The PDK used here is IHP SG13G2 with a modified .lib file: the timing, capacitance and power values were changed, while the .lef, .gds and wire RC files are unchanged. All results below are for the modified .lib, and differ from what the original PDK gives.

<file path="config.mk">
export PLATFORM = ihp-sg13g2
export DESIGN_NAME = tx
export DESIGN_NICKNAME = d
export VERILOG_FILES = /design/src/rtl/tx_pkg.sv /design/src/rtl/tx_slot_pick.sv /design/src/rtl/tx.sv
export SDC_FILE = /design/constraint.sdc
export NUM_CORES = 1
export LEC_CHECK = 0
export BUFFER_PORTS_ARGS = -buffer_cell sg13g2_buf_4
export CAP_MARGIN = 20
export CELL_PAD_IN_SITES_DETAIL_PLACEMENT = 1
export CELL_PAD_IN_SITES_GLOBAL_PLACEMENT = 1
export CORE_UTILIZATION = 49
export CTS_CLUSTER_SIZE = 5
export DETAILED_ROUTE_END_ITERATION = 10
export LIB_FILES = /design/modified/sg13g2_stdcell_typ_1p20V_25C.lib
export PLACE_DENSITY = 0.84
export SYNTH_ARGS = -nofsm -noshare
export SYNTH_HDL_FRONTEND = slang
export SYNTH_SLANG_ARGS = --single-unit
export TNS_END_PERCENT = 5
</file>
<file path="constraint.sdc">
create_clock -name clk -period 4 [get_ports clk]
set_input_delay 0.6 -clock clk [delete_from_list [all_inputs] [get_ports clk]]
set_output_delay 0.6 -clock clk [all_outputs]
set_load 0.03 [all_outputs]
</file>
<file path="src/rtl/tx_pkg.sv">
// Shared constants and FSM state type for the rx->tx piece transmit path.
package tx_pkg;

    localparam int unsigned SLOTS   = 8;
    localparam int unsigned PIECE_W = 10;
    localparam int unsigned SLOT_W  = 3;

    typedef enum logic [1:0] {
        IDLE = 2'd0,
        SEND = 2'd1,
        DONE = 2'd2
    } state_e;

endpackage

</file>
<file path="src/rtl/tx_slot_pick.sv">
// Lowest-set-slot finder over the pending mask, plus any-set and exactly-one flags.
module tx_slot_pick
    import tx_pkg::*;
#(
    parameter int unsigned SLOTS  = tx_pkg::SLOTS,
    parameter int unsigned SLOT_W = tx_pkg::SLOT_W
) (
    input  logic [SLOTS-1:0]  pend_i,
    output logic [SLOT_W-1:0] idx_o,
    output logic              any_o,
    output logic              one_o
);

    logic found;

    always_comb begin
        idx_o = '0;
        found = 1'b0;
        for (int unsigned i = 0; i < SLOTS; i++) begin
            if (pend_i[i] && !found) begin
                idx_o = SLOT_W'(i);
                found = 1'b1;
            end
        end
    end

    // Clearing the lowest set bit leaves zero only for a one-hot mask.
    assign any_o = |pend_i;
    assign one_o = any_o && ((pend_i & (pend_i - SLOTS'(1))) == '0);

endmodule

</file>
<file path="src/rtl/tx.sv">
// Captures one frame of pieces from rx and serializes the occupied slots in
// ascending order over a valid/ack handshake, ending with tx_last and tx_done.
module tx
    import tx_pkg::*;
#(
    parameter int unsigned SLOTS   = tx_pkg::SLOTS,
    parameter int unsigned PIECE_W = tx_pkg::PIECE_W,
    parameter int unsigned SLOT_W  = tx_pkg::SLOT_W
) (
    input  logic                     clk,
    input  logic                     rst,
    input  logic [SLOTS*PIECE_W-1:0] rx_tx_pcs,
    input  logic [SLOTS-1:0]         rx_tx_valid,
    input  logic                     load,
    output logic                     tx_ready,
    output logic [PIECE_W-1:0]       tx_piece,
    output logic [SLOT_W-1:0]        tx_slot,
    output logic                     tx_valid,
    output logic                     tx_last,
    input  logic                     tx_ack,
    output logic                     tx_done
);

    state_e                   state_q, state_d;
    logic [SLOTS*PIECE_W-1:0] pcs_q, pcs_d;
    logic [SLOTS-1:0]         pend_q, pend_d;

    logic [SLOT_W-1:0]        pick_idx;
    logic                     pick_any;
    logic                     pick_one;

    tx_slot_pick #(
        .SLOTS  (SLOTS),
        .SLOT_W (SLOT_W)
    ) u_pick (
        .pend_i (pend_q),
        .idx_o  (pick_idx),
        .any_o  (pick_any),
        .one_o  (pick_one)
    );

    always_ff @(posedge clk or posedge rst) begin
        if (rst) begin
            state_q <= IDLE;
            pcs_q   <= '0;
            pend_q  <= '0;
        end else begin
            state_q <= state_d;
            pcs_q   <= pcs_d;
            pend_q  <= pend_d;
        end
    end

    always_comb begin
        state_d = state_q;
        pcs_d   = pcs_q;
        pend_d  = pend_q;
        unique case (state_q)
            IDLE: begin
                if (load) begin
                    pcs_d   = rx_tx_pcs;
                    pend_d  = rx_tx_valid;
                    state_d = (|rx_tx_valid) ? SEND : DONE;
                end
            end
            SEND: begin
                if (tx_ack) begin
                    pend_d = pend_q & ~(SLOTS'(1) << pick_idx);
                    if (pick_one || !pick_any) begin
                        state_d = DONE;
                    end
                end
            end
            DONE: begin
                pend_d  = '0;
                state_d = IDLE;
            end
            default: begin
                pend_d  = '0;
                state_d = IDLE;
            end
        endcase
    end

    // Outputs decode only registered state; data outputs read zero outside SEND.
    assign tx_ready = (state_q == IDLE);
    assign tx_valid = (state_q == SEND);
    assign tx_done  = (state_q == DONE);
    assign tx_last  = tx_valid && pick_one;
    assign tx_slot  = tx_valid ? pick_idx : '0;
    assign tx_piece = tx_valid ? pcs_q[32'(pick_idx)*PIECE_W +: PIECE_W] : '0;

endmodule

</file>
<file path="ihp-sg13g2_excerpts/config.mk">
# From ihp-sg13g2/config.mk (excerpt)
# A value set with ?= is a default, which the design's own settings replace.
export DONT_USE_CELLS += \
sg13g2_lgcp_1 \
sg13g2_sighold \
sg13g2_slgcp_1 \
sg13g2_dfrbp_2
export MIN_ROUTING_LAYER    ?= Metal2
export MAX_ROUTING_LAYER    ?= Metal5
</file>
<file path="ihp-sg13g2_excerpts/tech.lef">
# From ihp-sg13g2/lef/sg13g2_tech.lef (excerpt)
LAYER Metal1
  TYPE ROUTING ;
  DIRECTION HORIZONTAL ;
  PITCH 0.42 ;
  WIDTH 0.16 ;
END Metal1
LAYER Metal2
  TYPE ROUTING ;
  DIRECTION VERTICAL ;
  PITCH 0.48 ;
  WIDTH 0.20 ;
END Metal2
LAYER Metal3
  TYPE ROUTING ;
  DIRECTION HORIZONTAL ;
  PITCH 0.42 ;
  WIDTH 0.20 ;
END Metal3
LAYER Metal4
  TYPE ROUTING ;
  DIRECTION VERTICAL ;
  PITCH 0.48 ;
  WIDTH 0.20 ;
END Metal4
LAYER Metal5
  TYPE ROUTING ;
  DIRECTION HORIZONTAL ;
  PITCH 0.42 ;
  WIDTH 0.20 ;
END Metal5
# From ihp-sg13g2/lef/sg13g2_stdcell.lef (excerpt)
SITE CoreSite
  CLASS CORE ;
  SIZE 0.48 BY 3.78 ;
END CoreSite
</file>
<file path="ihp-sg13g2_excerpts/setRC.tcl">
# From ihp-sg13g2/setRC.tcl (excerpt)
# Resistance in kohm and capacitance in pF, per um of wire. Final timing uses extracted values instead.
set_layer_rc -layer Metal2 -resistance 2.53519E-03 -capacitance 1.69121E-04
set_layer_rc -layer Metal3 -resistance 1.54329E-03 -capacitance 1.82832E-04
set_layer_rc -layer Metal4 -resistance 6.31424E-04 -capacitance 1.66454E-04
set_layer_rc -layer Metal5 -resistance 6.84051E-04 -capacitance 8.57431E-05
set_wire_rc -signal -resistance 2.07259E-03 -capacitance 1.73072E-04
set_wire_rc -clock -resistance 2.48603E-03 -capacitance 1.44812E-04
</file>
<file path="ihp-sg13g2_excerpts/modified/cells.lib">
/* modified .lib: these are not the original PDK's values */
/* An excerpt, not the whole library; the values are the modified ones that the flow read. It holds,
   for a selection of cell families, the type with the most total area after synthesis of the first
   run. Some cells of the worst setup path after synthesis of the first run are included. Some of
   that path's arcs have their delay table, with only the index points near the path's slews and
   loads. The other tables are samples, cut to their first index points. Everything else is left
   out. */
/* /design/modified/sg13g2_stdcell_typ_1p20V_25C.lib (modified) */
library (sg13g2_stdcell_typ_1p20V_25C) {
  delay_model : table_lookup;
  capacitive_load_unit (1,pf);
  leakage_power_unit : "1pW";
  time_unit : "1ns";
  voltage_unit : "1V";
  nom_voltage : 1.2;
  power_lut_template (POWER_7x7ds1) {
    variable_1 : input_transition_time;
    variable_2 : total_output_net_capacitance;
  }
  lu_table_template (TIMING_DELAY_7x7ds1) {
    variable_1 : input_net_transition;
    variable_2 : total_output_net_capacitance;
  }
  power_lut_template (passive_POWER_7x1ds1) {
    variable_1 : input_transition_time;
  }
  cell (sg13g2_a21oi_1) {
    area : 9.072;
    cell_leakage_power : 108.753;
    pin (Y) {
      direction : "output";
      function : "!((A1*A2)+B1)";
      max_capacitance : 0.3;
      timing () {
        related_pin : "A2";
        timing_sense : negative_unate;
        timing_type : combinational;
        cell_rise (TIMING_DELAY_7x7ds1) {
          index_1 ("0.0186, 0.0966, 0.174");
          index_2 ("0.001, 0.0234");
          values ( \
            "0.0714292, 0.242386", \
            "0.108062, 0.285528", \
            "0.130177, 0.321719" \
          );
        }
      }
    }
    pin (A1) {
      direction : "input";
      capacitance : 0.002381;
    }
    pin (A2) {
      direction : "input";
      capacitance : 0.0024091;
    }
    pin (B1) {
      direction : "input";
      capacitance : 0.00227385;
    }
  }
  cell (sg13g2_and2_1) {
    area : 9.072;
    cell_leakage_power : 77.0616;
    pin (X) {
      direction : "output";
      function : "(A*B)";
      max_capacitance : 0.3;
    }
    pin (A) {
      direction : "input";
      capacitance : 0.00226288;
    }
    pin (B) {
      direction : "input";
      capacitance : 0.00225715;
    }
  }
  cell (sg13g2_and3_1) {
    area : 12.7008;
    pin (X) {
      direction : "output";
      function : "(A*B*C)";
      max_capacitance : 0.3;
      timing () {
        related_pin : "A";
        timing_sense : positive_unate;
        timing_type : combinational;
        cell_rise (TIMING_DELAY_7x7ds1) {
          index_1 ("0.174, 0.3294, 0.6408");
          index_2 ("0.001, 0.0234");
          values ( \
            "0.192649, 0.295928", \
            "0.237344, 0.343703", \
            "0.300629, 0.416926" \
          );
        }
      }
    }
    pin (A) {
      direction : "input";
      capacitance : 0.00225679;
    }
    pin (B) {
      direction : "input";
      capacitance : 0.00223782;
    }
    pin (C) {
      direction : "input";
      capacitance : 0.00224501;
    }
  }
  cell (sg13g2_buf_8) {
    area : 23.5872;
    cell_leakage_power : 671.909;
    pin (X) {
      direction : "output";
      function : "A";
      max_capacitance : 2.4;
      timing () {
        related_pin : "A";
        timing_sense : positive_unate;
        timing_type : combinational;
        cell_rise (TIMING_DELAY_7x7ds1) {
          index_1 ("0.0186, 0.0966, 0.174");
          index_2 ("0.001, 0.1872");
          values ( \
            "0.0480485, 0.110691", \
            "0.0805635, 0.144218", \
            "0.101717, 0.16706" \
          );
        }
      }
    }
    pin (A) {
      direction : "input";
      capacitance : 0.00942236;
    }
  }
  cell (sg13g2_dfrbpq_1) {
    area : 48.9888;
    cell_leakage_power : 250.153;
    pin (Q) {
      direction : "output";
      function : "IQ";
      max_capacitance : 0.3;
      timing () {
        related_pin : "CLK";
        timing_sense : non_unate;
        timing_type : rising_edge;
        cell_fall (TIMING_DELAY_7x7ds1) {
          index_1 ("0.0186, 0.0966, 0.174");
          index_2 ("0.001, 0.0234");
          values ( \
            "0.138857, 0.188206", \
            "0.172705, 0.222168", \
            "0.195459, 0.244896" \
          );
        }
      }
    }
    pin (CLK) {
      direction : "input";
      capacitance : 0.00221574;
      internal_power () {
        rise_power (passive_POWER_7x1ds1) {
          index_1 ("0.0186, 0.0966");
          values ( \
            "0.0133666, 0.0128992" \
          );
        }
      }
    }
    pin (D) {
      direction : "input";
      capacitance : 0.0011357;
    }
    pin (RESET_B) {
      direction : "input";
      capacitance : 0.00406933;
    }
    ff (IQ,IQN) {
      clear : "RESET_B'";
      clocked_on : "CLK";
      next_state : "D";
    }
  }
  cell (sg13g2_inv_1) {
    area : 5.4432;
    cell_leakage_power : 32.7617;
    pin (Y) {
      direction : "output";
      function : "!(A)";
      max_capacitance : 0.3;
      timing () {
        related_pin : "A";
        timing_sense : negative_unate;
        timing_type : combinational;
        cell_rise (TIMING_DELAY_7x7ds1) {
          index_1 ("0.0186, 0.0966");
          index_2 ("0.001, 0.0234, 0.039");
          values ( \
            "0.0156292, 0.0645216, 0.0973841", \
            "0.0302734, 0.096808, 0.13098" \
          );
        }
      }
    }
    pin (A) {
      direction : "input";
      capacitance : 0.00283878;
    }
  }
  cell (sg13g2_mux2_1) {
    area : 18.144;
    cell_leakage_power : 211.852;
    pin (X) {
      direction : "output";
      function : "(!S*A0)+(S*A1)";
      max_capacitance : 0.3;
      timing () {
        related_pin : "A0";
        timing_sense : positive_unate;
        timing_type : combinational;
        cell_rise (TIMING_DELAY_7x7ds1) {
          index_1 ("0.0186, 0.0966, 0.174");
          index_2 ("0.001, 0.0234");
          values ( \
            "0.113533, 0.215019", \
            "0.164568, 0.266532", \
            "0.199297, 0.302544" \
          );
        }
      }
      internal_power () {
        related_pin : "S";
        rise_power (POWER_7x7ds1) {
          index_1 ("0.0186, 0.0966");
          index_2 ("0.001, 0.0234");
          values ( \
            "0.0127982, 0.0133349", \
            "0.0126695, 0.0131789" \
          );
        }
      }
    }
    pin (A0) {
      direction : "input";
      capacitance : 0.00314202;
    }
    pin (A1) {
      direction : "input";
      capacitance : 0.00325961;
    }
    pin (S) {
      direction : "input";
      capacitance : 0.00570685;
    }
  }
  cell (sg13g2_nand3b_1) {
    area : 12.7008;
    cell_leakage_power : 94.1668;
    pin (Y) {
      direction : "output";
      function : "!(!A_N*B*C)";
      max_capacitance : 0.3;
      timing () {
        related_pin : "A_N";
        timing_sense : positive_unate;
        timing_type : combinational;
        cell_rise (TIMING_DELAY_7x7ds1) {
          index_1 ("0.0186, 0.0966, 0.174");
          index_2 ("0.001, 0.0234, 0.039");
          values ( \
            "0.0647913, 0.14101, 0.192142", \
            "0.104249, 0.181215, 0.232519", \
            "0.129308, 0.206795, 0.258167" \
          );
        }
      }
      internal_power () {
        related_pin : "C";
        rise_power (POWER_7x7ds1) {
          index_1 ("0.0186, 0.0966, 0.174");
          index_2 ("0.001, 0.0234");
          values ( \
            "0.00400124, 0.00402909", \
            "0.00366676, 0.00385918", \
            "0.00377436, 0.00376266" \
          );
        }
      }
    }
    pin (A_N) {
      direction : "input";
      capacitance : 0.00220033;
    }
    pin (B) {
      direction : "input";
      capacitance : 0.00294336;
    }
    pin (C) {
      direction : "input";
      capacitance : 0.00295994;
    }
  }
  cell (sg13g2_nor2_1) {
    area : 7.2576;
    cell_leakage_power : 58.0465;
    pin (Y) {
      direction : "output";
      function : "!(A+B)";
      max_capacitance : 0.3;
    }
    pin (A) {
      direction : "input";
      capacitance : 0.00322312;
    }
    pin (B) {
      direction : "input";
      capacitance : 0.0030942;
    }
  }
  cell (sg13g2_nor4_2) {
    area : 21.7728;
    pin (Y) {
      direction : "output";
      function : "!(A+B+C+D)";
      max_capacitance : 0.6;
      timing () {
        related_pin : "A";
        timing_sense : negative_unate;
        timing_type : combinational;
        cell_rise (TIMING_DELAY_7x7ds1) {
          index_1 ("0.0186, 0.0966, 0.174");
          index_2 ("0.001, 0.0468");
          values ( \
            "0.145677, 0.505809", \
            "0.179025, 0.539877", \
            "0.200841, 0.565467" \
          );
        }
      }
    }
    pin (A) {
      direction : "input";
      capacitance : 0.00610441;
    }
    pin (B) {
      direction : "input";
      capacitance : 0.00606019;
    }
    pin (C) {
      direction : "input";
      capacitance : 0.00601238;
    }
    pin (D) {
      direction : "input";
      capacitance : 0.00586601;
    }
  }
  cell (sg13g2_o21ai_1) {
    area : 9.072;
    cell_leakage_power : 75.984;
    pin (Y) {
      direction : "output";
      function : "!((A1+A2)*B1)";
      max_capacitance : 0.3;
      timing () {
        related_pin : "A2";
        timing_sense : negative_unate;
        timing_type : combinational;
        cell_fall (TIMING_DELAY_7x7ds1) {
          index_1 ("0.0186, 0.0966");
          index_2 ("0.001, 0.0234, 0.039");
          values ( \
            "0.0550514, 0.187142, 0.277004", \
            "0.0875918, 0.236237, 0.32726" \
          );
        }
      }
    }
    pin (A1) {
      direction : "input";
      capacitance : 0.00269724;
    }
    pin (A2) {
      direction : "input";
      capacitance : 0.00267248;
    }
    pin (B1) {
      direction : "input";
      capacitance : 0.0025677;
    }
  }
  cell (sg13g2_or4_1) {
    area : 14.5152;
    cell_leakage_power : 86.8763;
    pin (X) {
      direction : "output";
      function : "(A+B+C+D)";
      max_capacitance : 0.3;
      timing () {
        related_pin : "A";
        timing_sense : positive_unate;
        timing_type : combinational;
        cell_rise (TIMING_DELAY_7x7ds1) {
          index_1 ("0.0186, 0.0966, 0.174");
          index_2 ("0.001, 0.0234, 0.039");
          values ( \
            "0.0817355, 0.166001, 0.219465", \
            "0.133862, 0.217943, 0.271425", \
            "0.169883, 0.255458, 0.308745" \
          );
        }
      }
    }
    pin (A) {
      direction : "input";
      capacitance : 0.00258785;
    }
    pin (B) {
      direction : "input";
      capacitance : 0.00249715;
    }
    pin (C) {
      direction : "input";
      capacitance : 0.00246439;
    }
    pin (D) {
      direction : "input";
      capacitance : 0.00238229;
    }
  }
}
</file>
The following results are with the modified .lib, not the original.
After elaboration in Yosys (flattened, before gate mapping)
Index checks and enable logic that the tools add are counted.
{"block": "op_classes", "bitwise_logic": 3, "n_mux": 24, "n_addsub": 1, "eq_ne": 5, "shift": 2, "n_mul": 1, "reduce_logical": 25}
{"op": "variable part select 80 x 8 -> 10 bit", "count": 1}
{"op": "bitwise AND 8 bit", "count": 2}
{"op": "two-way mux 8 bit", "count": 2}
{"op": "one-hot mux 8 bit (2 select lines)", "count": 1}
{"op": "OR reduction 8 bit", "count": 2}
{"op": "two-way mux 3 bit", "count": 5}
{"op": "two-way mux 2 bit", "count": 6}
{"op": "two-way mux 10 bit", "count": 1}
{"op": "logical AND 1 bit", "count": 9}
{"op": "logical NOT 1 bit", "count": 8}
{"op": "logical NOT 8 bit", "count": 1}
{"op": "two-way mux 1 bit", "count": 8}
{"op": "inverter 8 bit", "count": 1}
{"op": "left shift 1 x 3 -> 8 bit (first input constant)", "count": 1}
{"op": "subtractor 8 x 1 -> 8 bit (second input constant)", "count": 1}
{"op": "multiplier 3 x 3 -> 6 bit (second input constant)", "count": 1}
{"op": "!= test 2 x 1 -> 1 bit (second input constant)", "count": 2}
{"op": "one-hot mux 2 bit (2 select lines)", "count": 1}
{"op": "AND reduction 2 bit", "count": 2}
{"op": "AND reduction 3 bit", "count": 1}
{"op": "equality test 2 x 1 -> 1 bit (second input constant)", "count": 1}
{"op": "equality test 2 bit (second input constant)", "count": 1}
{"op": "logical NOT 2 bit", "count": 1}
{"op": "!= test 2 bit (second input constant)", "count": 1}
{"op": "logical OR 1 bit", "count": 1}
{"block": "totals", "elab_cells": 64, "ff_bits": 90, "inputBits": 92}

Longest topological paths before layout
Gate-level depths: netlist of the first run.
{"block": "depth", "ltp_word": 27, "depth_mapped": 10}

By module
From an unflattened synthesis of the first run, not the netlist that was laid out.
{"block": "unflattened", "hier_cells": 394, "area_unflattened_um2": 8173.8}
{"mod": "tx", "n_inst": 1, "cells_per_inst": 364, "area_per_inst_um2": 7896.2, "seq_area_each_um2": 4409.0}
{"mod": "tx_slot_pick", "n_inst": 1, "cells_per_inst": 30, "area_per_inst_um2": 277.6, "seq_area_each_um2": 0.0}

Least setup slack after synthesis of the first run
No wires, ideal clock.
{"block": "synth_path", "kind": "register to output", "from": "register pend_q[1]", "to": "output port tx_piece[0]", "path_stages_with_launch": 9, "t_required_ns": 3.400, "n_path_buf": 3, "arrival_ns": 1.282, "path_slack_ns": 2.118, "cell_sequence": "dfrbpq_1 -> buf_8 -> nor4_2 -> and3_1 -> buf_8 -> buf_8 -> o21ai_1 -> a21oi_1 -> or4_1"}
{"block": "synth_via", "elab_chain_len": 23}
{"item": "from (decl)", "line": "tx.sv:26", "text": "logic [SLOTS-1:0] pend_q, pend_d;"}
{"item": "from (signal assigned)", "line": "tx.sv:50", "text": "pend_q <= pend_d;"}
{"item": "logical AND 1 bit *", "line": "tx_slot_pick.sv:20", "text": "if (pend_i[i] && !found) begin"}
{"item": "two-way mux 1 bit", "line": "tx_slot_pick.sv:20"}
{"item": "logical NOT 1 bit", "line": "tx_slot_pick.sv:20"}
{"item": "logical AND 1 bit", "line": "tx_slot_pick.sv:20"}
{"item": "two-way mux 1 bit", "line": "tx_slot_pick.sv:20"}
{"item": "logical NOT 1 bit", "line": "tx_slot_pick.sv:20"}
{"item": "logical AND 1 bit", "line": "tx_slot_pick.sv:20"}
{"item": "two-way mux 1 bit", "line": "tx_slot_pick.sv:20"}
{"item": "(+7 left out)"}
{"item": "logical AND 1 bit", "line": "tx_slot_pick.sv:20"}
{"item": "two-way mux 1 bit", "line": "tx_slot_pick.sv:20"}
{"item": "logical NOT 1 bit", "line": "tx_slot_pick.sv:20"}
{"item": "logical AND 1 bit", "line": "tx_slot_pick.sv:20"}
{"item": "two-way mux 3 bit *", "line": "tx_slot_pick.sv:20"}
{"item": "multiplier 3 x 3 -> 6 bit *", "line": "tx.sv:91", "text": "assign tx_piece = tx_valid ? pcs_q[32'(pick_idx)*PIECE_W +: PIECE_W] : '0;"}
{"item": "variable part select 80 x 8 -> 10 bit *", "line": "tx.sv:91"}
{"item": "two-way mux 10 bit *", "line": "tx.sv:91"}
{"item": "to (decl)", "line": "tx.sv:16", "text": "output logic [PIECE_W-1:0] tx_piece,"}
Every way passes the cells marked *; elsewhere a longest branch is shown, timed or not.

Worst setup path in the final report of the first run
{"block": "layout_path", "from": "register pend_q[1]", "to": "output port tx_piece[5]"}
The elaborated chain is that of the path after synthesis.

Use of the excerpt's cells after synthesis of the first run
{"lib_cell": "dfrbpq_1", "count": 90, "area_um2": 4409.0}
{"lib_cell": "mux2_1", "count": 80, "area_um2": 1451.5}
{"lib_cell": "nand3b_1", "count": 42, "area_um2": 533.4}
{"lib_cell": "a21oi_1", "count": 51, "area_um2": 462.7}
{"lib_cell": "o21ai_1", "count": 51, "area_um2": 462.7}
{"lib_cell": "buf_8", "count": 10, "area_um2": 235.9}
{"lib_cell": "or4_1", "count": 10, "area_um2": 145.2}
{"lib_cell": "nor2_1", "count": 11, "area_um2": 79.8}
{"lib_cell": "inv_1", "count": 8, "area_um2": 43.5}
{"lib_cell": "and2_1", "count": 4, "area_um2": 36.3}
{"lib_cell": "nor4_2", "count": 1, "area_um2": 21.8}
{"lib_cell": "and3_1", "count": 1, "area_um2": 12.7}
{"lib_cell": "types not in the excerpt (16)", "count": 75, "area_um2": 765.5}
{"lib_cell": "total", "count": 434, "area_um2": 8659.9}

Worst setup path after synthesis of the first run, arc by arc
No wires, ideal clock.
{"block": "synth_launch", "kind": "register to output", "launch_clk_at_ns": 0.0000}
{"lib_cell": "dfrbpq_1", "pins": "CLK to Q", "edge_in_out": "rise to fall", "in_slew_ns": 0.0000, "fanout": 1, "load_cap_pF": 0.0093, "arc_delay_ns": 0.1490, "t_out_ns": 0.1490}
{"lib_cell": "buf_8", "pins": "A to X", "edge_in_out": "fall to fall", "in_slew_ns": 0.0344, "fanout": 8, "load_cap_pF": 0.0269, "arc_delay_ns": 0.0686, "t_out_ns": 0.2175}
{"lib_cell": "nor4_2", "pins": "A to Y", "edge_in_out": "fall to rise", "in_slew_ns": 0.0225, "fanout": 6, "load_cap_pF": 0.0165, "arc_delay_ns": 0.2691, "t_out_ns": 0.4866}
{"lib_cell": "and3_1", "pins": "A to X", "edge_in_out": "rise to rise", "in_slew_ns": 0.2588, "fanout": 1, "load_cap_pF": 0.0096, "arc_delay_ns": 0.2572, "t_out_ns": 0.7438}
{"lib_cell": "buf_8", "pins": "A to X", "edge_in_out": "rise to rise", "in_slew_ns": 0.0837, "fanout": 5, "load_cap_pF": 0.0411, "arc_delay_ns": 0.0889, "t_out_ns": 0.8327}
{"lib_cell": "buf_8", "pins": "A to X", "edge_in_out": "rise to rise", "in_slew_ns": 0.0313, "fanout": 10, "load_cap_pF": 0.0282, "arc_delay_ns": 0.0625, "t_out_ns": 0.8952}
{"lib_cell": "o21ai_1", "pins": "A2 to Y", "edge_in_out": "rise to fall", "in_slew_ns": 0.0241, "fanout": 1, "load_cap_pF": 0.0024, "arc_delay_ns": 0.0655, "t_out_ns": 0.9608}
{"lib_cell": "a21oi_1", "pins": "A2 to Y", "edge_in_out": "fall to rise", "in_slew_ns": 0.0515, "fanout": 1, "load_cap_pF": 0.0026, "arc_delay_ns": 0.0993, "t_out_ns": 1.0601}
{"lib_cell": "or4_1", "pins": "A to X", "edge_in_out": "rise to rise", "in_slew_ns": 0.0680, "fanout": 1, "load_cap_pF": 0.0300, "arc_delay_ns": 0.2215, "t_out_ns": 1.2816}
{"block": "synth_path_end", "arrival_ns": 1.2816, "t_required_ns": 3.4000, "path_slack_ns": 2.1184}

The following results are with the modified .lib, not the original.
==> impl_metrics.yaml, run 1 <==
critical_path:
  path_cells: "nor4_2 -> nand3_1 -> buf_1 -> buf_1 -> buf_1 -> nand3b_1 -> a21oi_1 -> or4_1 -> buf_4"
  cp_max_fo: 8
  r2r_start: "state_q[0]"
  crit_top_cell: "buf_1"
  slowest_delay_ns: 0.44
  rrSetupSlack_ns: 1.99
  slowest_stage: "nand3_1"
  startpoint_type: "flop"
  end_kind: "output port"
  cp.arrival_ns: 2.33
  worstReg2RegEnd: "pcs_q[43]"
  path_class: "flop to output port"
  reg2reg_depth: 7
  cp.required_ns: 3.40
routing:
  wl_metal3_microns: 8821
  post_drt_wl_per_cell_microns: 34.14
  firstDrtPassIters: 4
  via_per_inst: 6.599
  final_antenna_net_count: 0
  drt_iter0_drc: 210
  wl_metal4_microns: 489
  vias: 3821
  drc: 0
  wl_microns: 19770
  drt-metal2-wl_microns: 10460
min_path:
  holdPathStages: 1
  hp-start: "pcs_q[52]"
  hp-class: "flop to flop"
  min_to: "pcs_q[52]"
cts:
  cts_setup_buffers: 0
  clock_tree.root_cell: "buf_4"
  clk_latency_ns: 0.30
  htreeDepth: 4
  ctsHoldBuffers: 0
  cts_buffers: 17
  clk_pin_slew_ns: 0.03
  cts_sinks: 90
  cts_tree: "done"
  cts.repair.resized: 0
  clockBufferDepth: 2
outcome:
  violations: "fanout limit"
  status: "complete, but fails checks"
placement:
  place_ws_ns: 1.409
  dp_hpwl_microns: 16100
  portBuffers: 108
  place.gp.congestion: 0.5138
synthesis:
  synth.avg_cell_area_sq_um: 19.95
  syn_inst: 434
  syn-num-nets: 526
  ys_seq_area_share_pct: 50.91
  ys_types: 28
  yosysWarnings: 1
  syn_area_sq_mm: 0.008660
  ys_ff_latch: 90
timing:
  final.setup.tns_ns: 0
  fin_crit_sh_pct: 73.19
  layout_setup_ws_ns: 1.072
  clock_skew_ns: 0.002728
  fin_crit_ns: 2.928
  hold_ws_ns: 0.3469
  fmax_mhz: 341.6
  fanout_violations: 1
  tightestPinTransition_ns: 0.3738
  rsz0062_at_grt: "no"
  slew-limit-headroom_pct: 85.09
  setup_viol: 0
  maxSlewViolCount: 0
  hold_viol_final: 0
die:
  rows: 34
  ios: 109
  die_area_sq_mm: 0.02820
  die_y_microns: 167.9
  die_x_microns: 167.9
  core_sq_mm: 0.01703
  nWellTaps: 0
  initial_core_util_pct: 50.86
global_routing:
  track_usage_pct: 9.654
  grt_pass1_wl_microns: 30130
  grt_pass1_vias: 4219
  grt-ovfl-total: 0
  antenna_found_initial: 0
  grt_max_degree: 17
cells_and_area:
  utilization_pct: 61.62
  nets: 667
  nFillCells: 1037
  drive_gt1_share_pct: 22.11
  syn2layout_area_growth_pct: 21.14
  diodes: 0
  regArea_sq_mm: 0.004409
  multi_input_area_sq_mm: 0.003614
run:
  cap_viol_max_count: 0
[final cells by class]
class,count,share of cell area [%]
sequential,90,42.03
multi-input combinational,292,34.45
timing repair buffer,166,18.96
clock buffer,23,4.151
inverter,8,0.4151
[flip-flops by register name, indices dropped and copies added (netlist names)]
register  count
pcs_q        80
pend_q        8
state_q       2
[per-stage QoR]
stage | area, sq um | std cells
3_5_place_dp | 10060 | 556
4_1_cts | 10490 | 579
5_1_grt | 10490 | 579
3_3_place_gp | 10060 | 556
2_1_floorplan | 8660 | 434
6_report | 10490 | 579
[layout by cell type, fill, tap and decap left out, drive strengths merged, types with 2 or more instances in the layout]
cell type and instances:
nand2 10, inv 8, nand2b 4, nand3b 42
or3 3, nor3 3, a21o 2, and2 4
a22oi 5, a21oi 51, nor2b 4, dfrbpq 90
buf 189, nor2 11, or4 11, o21ai 51
nor4 5, mux2 80, or2 3
[metal layers]
layer	GRT usage [%]	vias to the layer above	share of wire (%)
Metal1	-	1917	-
Metal2	24.63	1824	53
Metal3	14.94	80	45
Metal4	0.1615	0	2.5
Metal5	0	-	0
[worst max path at each step]
stage          startpoint           to  slack (ns)  depth (start not counted)
2_1_floorplan   pend_q[1]  tx_piece[0]        2.12                          8
3_3_place_gp    pend_q[1]  tx_piece[5]        1.56                          9
3_5_place_dp    pend_q[1]  tx_piece[5]        1.41                          9
4_1_cts         pend_q[1]  tx_piece[5]        1.07                          9
5_1_grt         pend_q[1]  tx_piece[5]        0.87                          9
6_report        pend_q[1]  tx_piece[5]        1.07                          9
[cell usage after synthesis]
cell	count	area, sq um
dfrbpq_1	90	4409
mux2_1	80	1452
a21oi_1	51	462.7
o21ai_1	51	462.7
nand3b_1	42	533.4
buf_2	13	117.9
buf_4	12	174.2
nor2_1	11	79.83
buf_8	10	235.9
nand2_1	10	72.58
or4_1	10	145.2
buf_1	9	65.32
inv_1	8	43.55
a22oi_1	5	54.24
and2_1	4	36.29
nand2b_1	4	36.29
nor2b_1	4	36.29
nor4_1	4	43.55
or2_1	3	27.22
or3_1	3	38.10
a21o_1	2	25.40
nor3_1	2	18.14
a221oi_1	1	14.52
and3_1	1	12.70
nand3_1	1	9.072
nor3_2	1	16.33
nor4_2	1	21.77
or4_2	1	16.33
[worst max-delay path: cells and delay by family, from the launching register on]
kind	cells	cell delay (ns)
compound gates	1	0.10
buf+inv	4	0.55
flops	1	0.22
simple gates	4	1.16
[logic make-up (layout without fill, tap and decap cells)]
| family | count (synthesis) | after routing | synth area share, % |
|---|---|---|---|
| flip-flops | 90 | 90 | 50.91 |
| AO/OA/AOI/OAI | 110 | 110 | 11.77 |
| buffers and inverters | 52 | 197 | 7.354 |
| AND/OR/NAND/NOR | 102 | 102 | 13.20 |
| multiplexers | 80 | 80 | 16.76 |
Power of run 1 is not shown: default switching activity piles up to over one toggle a cycle in this logic, so the estimate is an artifact.
==> run 2, diff against run 1 <==
--- a/config.mk
+++ b/config.mk
@@ -9,11 +9,11 @@
 export CAP_MARGIN = 20
 export CELL_PAD_IN_SITES_DETAIL_PLACEMENT = 1
 export CELL_PAD_IN_SITES_GLOBAL_PLACEMENT = 1
-export CORE_UTILIZATION = 49
+export CORE_UTILIZATION = 45
 export CTS_CLUSTER_SIZE = 5
 export DETAILED_ROUTE_END_ITERATION = 10
 export LIB_FILES = /design/modified/sg13g2_stdcell_typ_1p20V_25C.lib
-export PLACE_DENSITY = 0.84
+export PLACE_DENSITY = 0.78
 export SYNTH_ARGS = -nofsm -noshare
 export SYNTH_HDL_FRONTEND = slang
 export SYNTH_SLANG_ARGS = --single-unit
==> constraint.sdc (replaced) <==
create_clock -name clk -period 3 [get_ports clk]
set_input_delay 0.45 -clock clk [delete_from_list [all_inputs] [get_ports clk]]
set_output_delay 0.45 -clock clk [all_outputs]
set_load 0.03 [all_outputs]
The following results are with the modified .lib, not the original.
==> run 2 against run 1 <==
Against the previous run: the run still ends with fanout limit unresolved; cell count rose by 0.86%; count of clock-buffer cells in the layout stayed put; via count grew 0.89%; global-route usage decreased by 0.41 points; critical path type unchanged; critical endpoint unchanged; hold slack barely moved; non-clock buffer count rose by 5; register-to-register slack worse by 0.93 ns; die area is 7.0% higher; critical path depth is 1 higher.
==> impl_metrics.yaml, run 2 (synthesis results as in run 1) <==
cells_and_area:
  syn2layout_area_growth_pct: 21.66
  final_common_cell: "buf_4"
  utilization_pct: 56.01
  layout_common_cells: "109 x buf_4, 90 x dfrbpq_1, 80 x mux2_1"
  regMostFlops: "pcs_q"
  nFillCells: 1175
  drive_gt1_share_pct: 22.77
  stdcell_area_sq_mm: 0.01054
  diodes: 0
  largestRegisters: "pcs_q: 80 flops, pend_q: 8 flops, state_q: 2 flops"
  nets: 672
  largest_register_ffs: 80
  final_cells: 584
outcome:
  status: "complete, but fails checks"
  violations: "fanout limit"
global_routing:
  antenna_found_initial: 0
  grt_max_degree: 17
  grt-ovfl-total: 0
  grt_pass1_vias: 4262
  grt_pass1_wl_microns: 31210
  track_usage_pct: 9.246
min_path:
  hp-class: "input pin to flop"
placement:
  dp_hpwl_microns: 16510
  placed_area_sq_mm: 0.01010
  dp.cells: 561
  place.gp.congestion: 0.5184
  portBuffers: 108
critical_path:
  rrSetupSlack_ns: 1.06
  cp_max_fo: 8
  end_kind: "output port"
  startpoint_type: "flop"
  cp.arrival_ns: 2.28
  path_class: "flop to output port"
  cp.required_ns: 2.55
cts:
  cts.repair.resized: 0
  ctsHoldBuffers: 0
  clk_pin_slew_ns: 0.03
  cts_buffers: 17
  cts_sinks: 90
  clockBufferDepth: 2
  cts_setup_buffers: 0
  cts_tree: "done"
  clock_tree.root_cell: "buf_4"
  clk_latency_ns: 0.29
  htreeDepth: 4
die:
  nWellTaps: 0
  initial_core_util_pct: 46.04
  die_y_microns: 173.7
  rows: 36
  ios: 109
  die_x_microns: 173.7
  die_area_sq_mm: 0.03018
  core_sq_mm: 0.01881
routing:
  vias: 3855
  wl_metal3_microns: 8940
  via_per_inst: 6.601
  wl_microns: 20240
  final_antenna_net_count: 0
  wl_metal4_microns: 748
  drc: 0
  firstDrtPassIters: 4
  drt_iter0_drc: 239
  post_drt_wl_per_cell_microns: 34.65
  drt-metal2-wl_microns: 10530
timing:
  fin_crit_sh_pct: 90.93
  maxSlewViolCount: 0
  final.setup.tns_ns: 0
  fmax_mhz: 366.6
  fanout_violations: 1
  fin_crit_ns: 2.728
  hold_viol_final: 0
  slew-limit-headroom_pct: 76.49
  setup_viol: 0
  tightestPinTransition_ns: 0.5894
  rsz0062_at_grt: "no"
  clock_skew_ns: 0.002347
run:
  cap_viol_max_count: 0
[run 2: cell count changes in the layout (fill, tap and decap cells not counted)]
cell	delta
buf_2	+5
[run 2: worst paths after layout]
kind | startpoint | end | cells past startpoint
setup / recovery | pend_q[4] | tx_piece[5] | 10
hold / removal | rx_tx_valid[1] | pend_q[1] | 3
setup reg to reg | state_q[0] | pcs_q[4] | 6
hold reg to reg | pcs_q[30] | pcs_q[30] | 1
max in group asynchronous | rst | pcs_q[14] | 6
min in group asynchronous | rst | pcs_q[46] | 2
[run 2: per-stage QoR]
| step | worst slack, ns | hold WS, ns |
|---|---|---|
| 2_1_floorplan | 1.268 | 0.2997 |
| 3_3_place_gp | 0.7438 | 0.3174 |
| 3_5_place_dp | 0.6355 | 0.3338 |
| 4_1_cts | 0.3010 | 0.3225 |
| 5_1_grt | 0.06472 | 0.3328 |
| 6_report | 0.2722 | 0.3464 |
[run 2: final cells by class]
class	instances	area (sq um)	share of cell area, %
Clock buffer	23	435.5	4.133
Sequential cell	90	4409	41.85
Multi-Input combinational cell	292	3614	34.30
Inverter	8	43.55	0.4133
Timing Repair Buffer	171	2034	19.30
[run 2: critical path, cell delays in order, from the launching register on]
cell      delay [ns]
dfrbpq_1        0.19
buf_1           0.10
nand2b_1        0.11
a221oi_1        0.51
buf_2           0.21
buf_1           0.13
buf_1           0.15
o21ai_1         0.14
a21oi_1         0.16
or4_1           0.18
buf_4           0.10
[run 2: layer usage]
layer	share of wire (%)	GRT usage [%]	vias up
Metal3	44	14.15	101
Metal1	-	-	1927
Metal5	0.074	0	-
Metal2	52	23.59	1825
Metal4	3.7	0.3882	2
Power of run 2 is left out for the same reason.
==> run 3, diff against run 2 <==
==> constraint.sdc (replaced) <==
create_clock -name clk -period 3 [get_ports clk]
set_input_delay 0.45 -clock clk [delete_from_list [all_inputs] [get_ports clk]]
set_output_delay 0.45 -clock clk [all_outputs]
set_load 0.01 [all_outputs]
The following results are with the modified .lib, not the original.
==> run 3 against run 2 <==
Against the previous run: the flow still finishes with violations (fanout limit); largest cell class unchanged; fmax is 4.9% higher; flip-flop and latch count unchanged; die area stayed put; global-route usage down 0.17 points; hold slack worse by 0.018 ns; via count shrank 1.5%; sequential share of layout area down 0.11 points; cell count grew 0.68%.
==> impl_metrics.yaml, run 3 (synthesis results as in run 1) <==
timing:
  final.setup.tns_ns: 0
  setup_viol: 0
  fanout_violations: 1
  fin_crit_sh_pct: 86.65
  fin_crit_ns: 2.600
  clock_skew_ns: 0.006558
  hold_viol_final: 0
  hold_ws_ns: 0.3283
  slew-limit-headroom_pct: 81.62
  maxSlewViolCount: 0
  fmax_mhz: 384.7
  rsz0062_at_grt: "no"
  tightestPinTransition_ns: 0.4609
cells_and_area:
  stdcell_area_sq_mm: 0.01056
  nFillCells: 1169
  syn2layout_area_growth_pct: 21.98
  layout_common_cells: "109 x buf_4, 90 x dfrbpq_1, 80 x mux2_1"
  nets: 676
  final_common_cell: "buf_4"
  utilization_pct: 56.15
  diodes: 0
  drive_gt1_share_pct: 22.45
  largest_register_ffs: 80
  regMostFlops: "pcs_q"
  largestRegisters: "pcs_q: 80 flops, pend_q: 8 flops, state_q: 2 flops"
global_routing:
  antenna_found_initial: 0
  grt_pass1_wl_microns: 30770
  grt_max_degree: 17
  track_usage_pct: 9.081
  grt-ovfl-total: 0
  grt_pass1_vias: 4251
cts:
  clk_pin_slew_ns: 0.03
  cts.repair.resized: 0
  cts_tree: "done"
  clk_latency_ns: 0.30
  clockBufferDepth: 2
  clock_tree.root_cell: "buf_4"
  ctsHoldBuffers: 0
  cts_sinks: 90
  htreeDepth: 4
  cts_setup_buffers: 0
  cts_buffers: 17
die:
  die_area_sq_mm: 0.03018
  core_sq_mm: 0.01881
  nWellTaps: 0
  rows: 36
  ios: 109
  die_y_microns: 173.7
  die_x_microns: 173.7
  initial_core_util_pct: 46.04
placement:
  portBuffers: 108
  dp_hpwl_microns: 16170
  placed_area_sq_mm: 0.01013
  place.gp.congestion: 0.5235
routing:
  post_drt_wl_per_cell_microns: 33.48
  drt-metal2-wl_microns: 10560
  top_layer: "Metal4"
  drt_iter0_drc: 204
  firstDrtPassIters: 4
  wl_metal4_microns: 396
  drc: 0
  wl_microns: 19690
  wl_metal3_microns: 8732
  vias: 3799
  via_per_inst: 6.461
  final_antenna_net_count: 0
critical_path:
  cp.required_ns: 2.55
  setup.worst_path.start: "pend_q[1]"
  end_kind: "output port"
  cp_max_fo: 8
  cp.arrival_ns: 2.15
  startpoint_type: "flop"
  path_class: "flop to output port"
  r2r_start: "state_q[0]"
min_path:
  hp-class: "input pin to flop"
  hp-start: "rx_tx_valid[1]"
run:
  cap_viol_max_count: 0
pwr:
  power_density_mw_per_mm2: 664.9
  leakage_nw: 334.6
  vdd_drop_max_uv: 20120
outcome:
  status: "complete, but fails checks"
  violations: "fanout limit"
run 3: power breakdown:
group	total [W]	switching, W	internal (W)
logic	0.00296	0.00111	0.00185
clock network	0.000804	0.000283	0.000520
registers	0.00326	0.000284	0.00298
run 3: per-layer routing:
metal / vias up / track usage (%)
Metal5: - / 0
Metal2: 1798 / 23.28
Metal4: 0 / 0.1045
Metal1: 1938 / -
Metal3: 63 / 14.02
run 3: path summary, 6_finish.rpt:
check                         endpoint  cells past startpoint  slack (ns)
max                        tx_piece[2]                      8        0.40
min                          pend_q[1]                      3        0.33
max reg2reg                  pcs_q[30]                      6        1.17
min reg2reg                  pcs_q[37]                      1        0.35
max in group asynchronous    pcs_q[78]                      6        1.87
min in group asynchronous    pcs_q[54]                      2        0.39
run 3: cell type report:
class                           instances  area, sq um  share of cell area (%)
Sequential cell                        90         4409                   41.74
Multi-Input combinational cell        292         3614                   34.22
Inverter                                8        43.55                  0.4122
Timing Repair Buffer                  175         2061                   19.51
Clock buffer                           23        435.5                   4.122
run 3: stage by stage:
| stage | total power, W | instances | worst slack (ns) |
|---|---|---|---|
| finish | 0.007024 | 588 | 0.4004 |
| global route | 0.007379 | 588 | 0.1637 |
| CTS | 0.007058 | 588 | 0.3726 |
| detailed placement | 0.006229 | 565 | 0.7376 |
| global placement | 0.006131 | 565 | 0.8191 |
| floorplan | 0.005397 | 434 | 1.341 |
run 3: worst max-delay path, cell delays in order, from the launching register on:
cell and delay (ns):
dfrbpq_1 0.22, nor4_2 0.37, and3_1 0.37, buf_1 0.17, buf_1 0.15, o21ai_1 0.14
a21oi_1 0.18, or4_1 0.17, buf_4 0.09
(Power assumes the default switching activity.)
